`config.mk`:
```
export PLATFORM = ihp-sg13g2
export DESIGN_NAME = perceptron_btb_predictor
export DESIGN_NICKNAME = d
export VERILOG_FILES = /design/src/rtl/perceptron_btb_predictor.sv
export SDC_FILE = /design/constraint.sdc
export NUM_CORES = 2
export LEC_CHECK = 0
export ABC_AREA = 1
export BUFFER_PORTS_ARGS = -buffer_cell sg13g2_buf_2
export CAP_MARGIN = 20
export CORE_MARGIN = 24
export CORE_UTILIZATION = 55
export CTS_CLUSTER_SIZE = 7
export DETAILED_ROUTE_END_ITERATION = 10
export PLACE_DENSITY = 0.76
export SLEW_MARGIN = 20
export SYNTH_ARGS = -nofsm -noshare
export SYNTH_HDL_FRONTEND = slang
export SYNTH_SLANG_ARGS = --single-unit
```
`constraint.sdc`:
```
create_clock -name clk -period 6.93 [get_ports clk]
set_input_delay 1.7325 -clock clk [delete_from_list [all_inputs] [get_ports clk]]
set_output_delay 1.7325 -clock clk [all_outputs]
set_load 0.1 [all_outputs]
```
`src/rtl/perceptron_btb_predictor.sv`:
```
// Perceptron direction predictor fused with a direct-mapped BTB; tables are swept clear by INIT.
// Define BP_STATS_EN to enable the saturating update/mispredict statistics counters.
module perceptron_btb_predictor #(
  parameter int ENTRIES  = 16,
  parameter int HIST_LEN = 8,
  parameter int WEIGHT_W = 8,
  parameter int THETA    = 29
) (
  input  logic                clk,
  input  logic                rst,
  input  logic                flush,
  input  logic                lookup_valid,
  input  logic [31:0]         lookup_pc,
  output logic                pred_valid,
  output logic                pred_hit,
  output logic                pred_taken,
  output logic [31:0]         pred_target,
  input  logic                upd_valid,
  input  logic [31:0]         upd_pc,
  input  logic                upd_taken,
  input  logic [31:0]         upd_target,
  output logic                upd_ready,
  output logic [HIST_LEN-1:0] ghr,
  output logic [31:0]         stat_updates,
  output logic [31:0]         stat_mispredicts
);

  localparam int IDX_W = $clog2(ENTRIES);
  localparam int TAG_W = 30 - IDX_W;
  localparam int SUM_W = WEIGHT_W + $clog2(HIST_LEN + 1) + 1;
  localparam int WTS_W = HIST_LEN * WEIGHT_W;

  localparam logic signed [WEIGHT_W-1:0] W_MAX   = {1'b0, {(WEIGHT_W-1){1'b1}}};
  localparam logic signed [WEIGHT_W-1:0] W_MIN   = -W_MAX;
  localparam logic signed [WEIGHT_W-1:0] W_ONE   = 1;
  localparam logic signed [SUM_W-1:0]    THETA_S = SUM_W'(THETA);

  typedef enum logic {INIT, RUN} state_t;

  state_t             state_q, state_d;
  logic [IDX_W-1:0]   init_cnt_q, init_cnt_d;
  logic [HIST_LEN-1:0] ghr_q, ghr_d;
  logic               pred_valid_q, pred_valid_d;
  logic               pred_hit_q, pred_hit_d;
  logic               pred_taken_q, pred_taken_d;
  logic [31:0]        pred_target_q, pred_target_d;

  logic                       valid_q  [ENTRIES];
  logic [TAG_W-1:0]           tag_q    [ENTRIES];
  logic [31:0]                target_q [ENTRIES];
  logic signed [WEIGHT_W-1:0] w0_q     [ENTRIES];
  logic [WTS_W-1:0]           wts_q    [ENTRIES];

  logic                       wr_en;
  logic [IDX_W-1:0]           wr_idx;
  logic                       wr_valid;
  logic [TAG_W-1:0]           wr_tag;
  logic [31:0]                wr_target;
  logic signed [WEIGHT_W-1:0] wr_w0;
  logic [WTS_W-1:0]           wr_wts;

  function automatic logic signed [SUM_W-1:0] sext(input logic signed [WEIGHT_W-1:0] w);
    return {{(SUM_W-WEIGHT_W){w[WEIGHT_W-1]}}, w};
  endfunction

  function automatic logic signed [SUM_W-1:0] calc_y(
    input logic signed [WEIGHT_W-1:0] bias,
    input logic [WTS_W-1:0]           wts,
    input logic [HIST_LEN-1:0]        hist
  );
    logic signed [SUM_W-1:0] acc;
    acc = sext(bias);
    for (int i = 0; i < HIST_LEN; i++) begin
      if (hist[i]) acc = acc + sext(wts[i*WEIGHT_W +: WEIGHT_W]);
      else         acc = acc - sext(wts[i*WEIGHT_W +: WEIGHT_W]);
    end
    return acc;
  endfunction

  function automatic logic signed [WEIGHT_W-1:0] sat_step(
    input logic signed [WEIGHT_W-1:0] w,
    input logic                       up
  );
    if (up) return (w == W_MAX) ? w : w + W_ONE;
    return (w == W_MIN) ? w : w - W_ONE;
  endfunction

  logic [IDX_W-1:0]        lk_idx, up_idx;
  logic [TAG_W-1:0]        lk_tag, up_tag;
  logic                    lk_hit, lk_taken, up_hit, up_dir, train, accept;
  logic signed [SUM_W-1:0] lk_y, up_y;
  logic                    unused_pc_bits;

  assign lk_idx   = lookup_pc[IDX_W+1:2];
  assign lk_tag   = lookup_pc[31:IDX_W+2];
  assign lk_hit   = valid_q[lk_idx] && (tag_q[lk_idx] == lk_tag);
  assign lk_y     = calc_y(w0_q[lk_idx], wts_q[lk_idx], ghr_q);
  assign lk_taken = lk_hit && !lk_y[SUM_W-1];

  assign up_idx = upd_pc[IDX_W+1:2];
  assign up_tag = upd_pc[31:IDX_W+2];
  assign up_hit = valid_q[up_idx] && (tag_q[up_idx] == up_tag);
  assign up_y   = calc_y(w0_q[up_idx], wts_q[up_idx], ghr_q);
  assign up_dir = !up_y[SUM_W-1];
  assign train  = (up_dir != upd_taken) || ((up_y <= THETA_S) && (up_y >= -THETA_S));
  assign accept = upd_valid && (state_q == RUN) && !flush;

  assign unused_pc_bits = ^{lookup_pc[1:0], upd_pc[1:0]};

  // The INIT sweep owns the write port; otherwise an accepted update writes its row.
  always_comb begin
    wr_en     = 1'b0;
    wr_idx    = init_cnt_q;
    wr_valid  = 1'b0;
    wr_tag    = '0;
    wr_target = '0;
    wr_w0     = '0;
    wr_wts    = '0;
    if (state_q == INIT) begin
      wr_en = 1'b1;
    end else if (accept && (up_hit || upd_taken)) begin
      wr_en     = 1'b1;
      wr_idx    = up_idx;
      wr_valid  = valid_q[up_idx] | upd_taken;
      wr_tag    = upd_taken ? up_tag : tag_q[up_idx];
      wr_target = upd_taken ? upd_target : target_q[up_idx];
      wr_w0     = w0_q[up_idx];
      wr_wts    = wts_q[up_idx];
      if (train) begin
        wr_w0 = sat_step(w0_q[up_idx], upd_taken);
        for (int i = 0; i < HIST_LEN; i++) begin
          wr_wts[i*WEIGHT_W +: WEIGHT_W] =
            sat_step(wts_q[up_idx][i*WEIGHT_W +: WEIGHT_W], upd_taken == ghr_q[i]);
        end
      end
    end
  end

  always_ff @(posedge clk) begin
    if (wr_en) begin
      valid_q[wr_idx]  <= wr_valid;
      tag_q[wr_idx]    <= wr_tag;
      target_q[wr_idx] <= wr_target;
      w0_q[wr_idx]     <= wr_w0;
      wts_q[wr_idx]    <= wr_wts;
    end
  end

  always_comb begin
    state_d       = state_q;
    init_cnt_d    = init_cnt_q;
    ghr_d         = ghr_q;
    pred_valid_d  = lookup_valid && (state_q == RUN) && !flush;
    pred_hit_d    = pred_hit_q;
    pred_taken_d  = pred_taken_q;
    pred_target_d = pred_target_q;
    if (state_q == INIT) begin
      init_cnt_d = init_cnt_q + 1'b1;
      if (init_cnt_q == IDX_W'(ENTRIES - 1)) state_d = RUN;
    end
    if (accept) ghr_d = (ghr_q << 1) | HIST_LEN'(upd_taken);
    if (pred_valid_d) begin
      pred_hit_d    = lk_hit;
      pred_taken_d  = lk_taken;
      pred_target_d = lk_taken ? target_q[lk_idx] : lookup_pc + 32'd4;
    end
    if (flush) begin
      state_d    = INIT;
      init_cnt_d = '0;
      ghr_d      = '0;
    end
  end

  always_ff @(posedge clk or negedge rst) begin
    if (!rst) begin
      state_q       <= INIT;
      init_cnt_q    <= '0;
      ghr_q         <= '0;
      pred_valid_q  <= 1'b0;
      pred_hit_q    <= 1'b0;
      pred_taken_q  <= 1'b0;
      pred_target_q <= '0;
    end else begin
      state_q       <= state_d;
      init_cnt_q    <= init_cnt_d;
      ghr_q         <= ghr_d;
      pred_valid_q  <= pred_valid_d;
      pred_hit_q    <= pred_hit_d;
      pred_taken_q  <= pred_taken_d;
      pred_target_q <= pred_target_d;
    end
  end

  assign upd_ready   = (state_q == RUN);
  assign pred_valid  = pred_valid_q;
  assign pred_hit    = pred_hit_q;
  assign pred_taken  = pred_taken_q;
  assign pred_target = pred_target_q;
  assign ghr         = ghr_q;

`ifdef BP_STATS_EN
  logic [31:0] stat_updates_q, stat_updates_d;
  logic [31:0] stat_mispredicts_q, stat_mispredicts_d;
  logic        mispredict;

  // Target mismatch only matters for taken branches; the direction check covers the rest.
  assign mispredict = ((up_hit && up_dir) != upd_taken) ||
                      (upd_taken && (target_q[up_idx] != upd_target));

  always_comb begin
    stat_updates_d     = stat_updates_q;
    stat_mispredicts_d = stat_mispredicts_q;
    if (accept && (stat_updates_q != '1)) stat_updates_d = stat_updates_q + 32'd1;
    if (accept && mispredict && (stat_mispredicts_q != '1))
      stat_mispredicts_d = stat_mispredicts_q + 32'd1;
  end

  always_ff @(posedge clk or negedge rst) begin
    if (!rst) begin
      stat_updates_q     <= '0;
      stat_mispredicts_q <= '0;
    end else begin
      stat_updates_q     <= stat_updates_d;
      stat_mispredicts_q <= stat_mispredicts_d;
    end
  end

  assign stat_updates     = stat_updates_q;
  assign stat_mispredicts = stat_mispredicts_q;
`else
  assign stat_updates     = '0;
  assign stat_mispredicts = '0;
`endif

endmodule
```
# After elaboration in Yosys (flattened, before gate mapping)
# Memory sizes are Yosys's and may differ from the RTL's.
# Cells that the tools add are included.
[op_classes]
addsub = 52
n_lt_le_gt_ge = 2
n_eq_ne = 31
muxes = 116
bitwise = 2
n_reduce_logical = 15
[op_table]
columns = ["op", "n"]
rows = [
  ["2-to-1 mux 8 bit", 41],
  ["2-to-1 mux 13 bit", 16],
  ["2-to-1 mux 64 bit", 3],
  ["adder 13 x 8 -> 13 bit", 14],
  ["subtractor 13 x 8 -> 13 bit", 14],
  ["equality test 8 bit (second input constant)", 18],
  ["2-to-1 mux 32 bit", 4],
  ["2-to-1 mux 26 bit", 3],
  ["adder 8 x 2 -> 8 bit (second input constant)", 9],
  ["subtractor 8 x 2 -> 8 bit (second input constant)", 9],
  ["equality test 26 bit", 2],
  ["2-to-1 mux 1 bit", 45],
  ["adder 32 x 3 -> 32 bit (second input constant)", 1],
  ["adder 8 x 8 -> 9 bit", 2],
  ["subtractor 8 x 8 -> 9 bit", 2],
  ["2-to-1 mux 4 bit", 4],
  ["greater-or-equal comparator 13 x 6 -> 1 bit (second input constant)", 1],
  ["less-or-equal comparator 13 x 6 -> 1 bit (second input constant)", 1],
  ["logical AND 1 bit", 9],
  ["equality test 1 bit", 8],
  ["bitwise OR 8 x 1 -> 8 bit", 1],
  ["adder 4 x 1 -> 4 bit (second input constant)", 1],
  ["equality test 4 bit (second input constant)", 1],
  ["zero test 1 bit", 3],
  ["other kinds (5)", 6],
]
[totals]
reg_bits = 48
ramBits = 2096
input_bits = 102
elab_cells = 230
mem_count = 5
[memory_table]
columns = ["memory", "words", "word_bits", "read_ports", "rd_clocked_by_memory_dff", "write_ports", "line_no", "rtl"]
rows = [
  ["wts_q", 16, 64, 2, 0, 1, "52", "logic [WTS_W-1:0] wts_q [ENTRIES];"],
  ["target_q", 16, 32, 2, 0, 1, "50", "logic [31:0] target_q [ENTRIES];"],
  ["tag_q", 16, 26, 2, 0, 1, "49", "logic [TAG_W-1:0] tag_q [ENTRIES];"],
  ["w0_q", 16, 8, 2, 0, 1, "51", "logic signed [WEIGHT_W-1:0] w0_q [ENTRIES];"],
  ["valid_q", 16, 1, 2, 0, 1, "48", "logic valid_q [ENTRIES];"],
]

# Depth between registers and ports, before layout
# An unclocked memory read counts as a cell.
[logic_depth]
word_depth = 27
mapped_depth = 76

# Least setup slack after synthesis
# Ideal clock, no wire load.
[synth_timing]
path_kind = "input -> register"
start = "in upd_pc[4]"
end = "mem wts_q[7][59] (netlist bit)"
t_arrival_ps = 6500
t_required_ps = 6810
slack_ps = 310
path_stages = 56
cell_sequence = "buf_16 > buf_16 > buf_16 > buf_16 > buf_16 > buf_16 > buf_16 > buf_8 > buf_16 > buf_16 > buf_16 > buf_16 > buf_16 > buf_8 > buf_8 > buf_16 > buf_8 > buf_8 > (+20 left out) > nor4_1 > nand4_1 > nor4_1 > nand4_1 > buf_4 > nand2_1 > buf_8 > inv_2 > buf_8 > a21oi_1 > inv_1 > nor2_2 > nand2_2 > buf_8 > buf_4 > dlygate4sd2_1 > nand2_1 > nand2_1"
[synth_between]
elab_chain_len = 23
[synth_rtl]
columns = ["item", "line_no", "rtl"]
rows = [
  ["start: declaration", "19", "input logic [31:0] upd_pc,"],
  ["memory (16 x 8 bit) / memory (16 x 64 bit) (equally long branches)", "n/a", ""],
  ["subtractor 8 x 8 -> 9 bit / adder 8 x 8 -> 9 bit (equally long branches)", "75, 74", ""],
  ["2-to-1 mux 13 bit", "74", "if (hist[i]) acc = acc + sext(wts[i*WEIGHT_W +: WEIGHT_W]);"],
  ["subtractor 13 x 8 -> 13 bit / adder 13 x 8 -> 13 bit (equally long branches)", "75, 74", ""],
  ["2-to-1 mux 13 bit", "74", ""],
  ["subtractor 13 x 8 -> 13 bit / adder 13 x 8 -> 13 bit (equally long branches)", "75, 74", ""],
  ["2-to-1 mux 13 bit", "74", ""],
  ["subtractor 13 x 8 -> 13 bit / adder 13 x 8 -> 13 bit (equally long branches)", "75, 74", ""],
  ["(+7 left out)", "n/a", ""],
  ["subtractor 13 x 8 -> 13 bit / adder 13 x 8 -> 13 bit (equally long branches)", "75, 74", ""],
  ["2-to-1 mux 13 bit", "74", ""],
  ["less-or-equal comparator 13 x 6 -> 1 bit (tied with other cells)", "105", "assign train = (up_dir != upd_taken) || ((up_y <= THETA_S) && (up_y >= -THETA_S));"],
  ["logical AND 1 bit / != test 1 bit (equally long branches)", "105", ""],
  ["logical OR 1 bit", "105", ""],
  ["2-to-1 mux 64 bit", "129", "if (train) begin"],
  ["2-to-1 mux 64 bit", "121", "end else if (accept && (up_hit || upd_taken)) begin"],
  ["2-to-1 mux 64 bit", "119", "if (state_q == INIT) begin"],
  ["end: declaration", "52", ""],
]
# Parallel ways exist; a longest one is shown, timed or not. The select of a mux whose other input is x is not followed.

# Worst setup path after layout
[layout_timing]
start = "in upd_pc[4]"
end = "mem wts_q[6][21] (netlist bit)"
# The elaborated chain is that of the path after synthesis.

==> metrics.yaml <==
area_growth_pct: 18.5
reg2reg_slack_ps: 1100
critPathRequiredTime_ps: 7280
detail_route.wl_per_cell_um: 32.1
endpoint_kind: "flop"
drc: 0
tap_cells: 0
vdd_drop_max_v: 0.0883
synth_top_cell_area_share_pct: 40.0
fillers: 23735
grt_max_degree: 17
fmax_mhz: 143
clock_sinks: 2144
p_leak_nw: 12300
layout.cells.non_filler: 23338
p_comb_share_pct: 57.7
status: "finished with violations"
synthTopCellsByCount: "nand2_1, nand3_1, a21oi_1"
synth-seq-cells: 2144
synth_compound_area_share_pct: 16.0
maxCapViolations: 0
drt-pass1-iter-count: 6
setup_viol: 81
arrival_ps: 7320
max-clock-path-buffers: 4
drv_fanout: 3
synth_area_leaders: "dfrbpq_1, nand2_1, nand3_1"
synth-simple-area-share_pct: 25.6
die_area_mm2: 0.546
timing.final.ws_setup_ps: -40.4
swShare_pct: 37.5
cp-start-kind: "input pin"
core_area_mm2: 0.475
worstHoldPathType: "flop to flop"
hold_buffers: 0
yosys_warnings: 1
total_power_mw: 72.3
synth_mux_area_share_pct: 2.75
pwr-share-seq_pct: 24.8
drive_above_1_share_pct: 10.5
power.density_mw_per_mm2: 233
tightest_slew_ps: 1020
yosysMostFrequentCell: "nand2_1"
cts.clk_slew.worst_paths_ps: 20
nets: 23425
boundaryPins: 210
cpMostUsedCell: "nand2_2"
synth_flop_cell: "dfrbpq_1"
p_int_mw: 45.2
ys_seq_area_share_pct: 40.0
violations: "max-fanout violations, negative setup slack"
syn_area_per_cell_um2: 13.9
relSlewSlack_pct: 59.3
track_usage_pct: 16.9
gp_congestion: 0.561
synthXorXnorAreaFrac_pct: 1.80
slowest_delay_ps: 150
drv_slew: 0
power_switching_mw: 27.1
via_count: 149970
fin_hold_ws_ps: 288
preCtsSetupSlack_ps: -806
final.period_utilization_pct: 101
cts-buffers-inserted: 388
dieHeight_um: 739
antenna_left: 0
criticalPathCategory: "input pin to flop"
synth_cells: 18845
grt_pass1_wl_um: 1080000
drt-total-wl_um: 750000
min_period_ps: 6970
port_buffers: 143
avgViaCountPerCell: 6.43
start_util_pct: 55.3
netlist_area_mm2: 0.262
first_iter_violations: 14126
crit_slowest_cell: "nand3_1"
place_inst: 22804
root_buffer: "buf_16"
htreeDepth: 6
synth_comb_area_leader: "simple AND/OR/NAND/NOR gates"
dp_hpwl_um: 580000
grt_pass1_vias: 137574
worstSkewPairLatency_ps: 480
grt_overflow: 0
yosys.area.top_type: "dfrbpq_1"
ys_types: 42
num_rows: 182
hold_viol: 0
finalClockSkew_ps: 17.0
grt_setup_unrepaired: "true"
antenna_found_initial: 6
clkPwrFrac_pct: 17.5
cp_max_fo: 8
cts_tree: "built"
die_w_um: 739
## stage by stage
step	instance area, µm²	TNS (ps)	utilization [%]
after global placement	290000	-421250	61.1
final	311000	-914	65.5
after floorplan	278000	0	-
after CTS	308000	0	64.9
after detailed placement	290000	-624030	61.1
after global routing	311000	-199440	65.5
## cell type report
cell class	instances	area, µm²	share of cell area, %
Sequential cell	2144	105000	33.8
Clock buffer	402	18200	5.87
Timing Repair Buffer	3881	42600	13.7
Antenna cell	3	16.3	0.00525
Inverter	1373	7660	2.47
Multi-Input combinational cell	13375	122000	39.1
Tie cell	2160	15700	5.04
## layout by cell type (no fill, tap or decap), types with 65 or more instances in the layout
cell,count
nor2_1,895
nand3_1,2472
nand2_1,3727
dfrbpq_1,2144
xnor2_1,279
a21oi_1,2327
and2_1,68
buf_1,2370
buf_4,289
inv_1,1318
o21ai_1,1491
nand2b_1,332
buf_8,486
buf_2,651
a21o_1,65
a221oi_1,152
nand2_2,387
mux2_1,397
a22oi_1,342
buf_16,487
tiehi,2096
## worst max-delay path, delay by kind of cell
kind	cells	cell delay (ps)
and+or+nand+nor	37	2910
buffers and inverters	16	1590
AOI/OAI and AO/OA	7	730
xor gates and xnor gates	3	320
## worst paths after layout
kind                              from         endpoint  cells after the start
setup reg to reg                ghr[0]     wts_q[6][21]                     55
hold / removal             valid_q[12]      valid_q[12]                      2
hold reg to reg            valid_q[12]      valid_q[12]                      2
min in group asynchronous          rst  pred_target[31]                      1
setup / recovery             upd_pc[4]     wts_q[6][21]                     63
max in group asynchronous          rst           ghr[0]                      3
## power by group through the flow
stage | logic (mW) | clock network [mW] | registers [mW]
6_report | 41.7 | 12.7 | 17.9
5_1_grt | 43.9 | 13.1 | 18.0
4_1_cts | 34.7 | 12.6 | 17.9
3_5_place_dp | 34.0 | 0 | 18.0
3_3_place_gp | 33.7 | 0 | 18.0
2_1_floorplan | 28.6 | 0 | 18.0
## cell families after synthesis
| family | Yosys count |
|---|---|
| simple gates | 8224 |
| compound gates | 4428 |
| buf+inv | 3324 |
| flops | 2144 |
| mux | 397 |
| xor+xnor | 326 |
| other cells | 2 |
## state kept, by name, indices dropped and copies added, names as in the netlist, 4 cells and up
signal / cells
init_cnt_q: 4
valid_q: 16
pred_target: 32
tag_q: 416
wts_q: 1024
ghr: 8
w0_q: 128
target_q: 512
## what timing repair did
item                                    in CTS  in global routing
endpoints found under the setup margin      35               1185
gates resized for setup                      3                237
pin swaps                                    2                177
setup buffers                                2                134
cloned                                       0                  0
endpoints found under the hold margin        0                  0
## layer usage
metal / vias to the layer above / global-route usage [%] / wire length, µm
Metal2: 68229 / 39.2 / 327000
Metal1: 71042 / - / -
Metal4: 370 / 1.97 / 86900
Metal5: - / 0.228 / 5310
Metal3: 10329 / 27.4 / 331000
(Power assumes the default switching activity.)
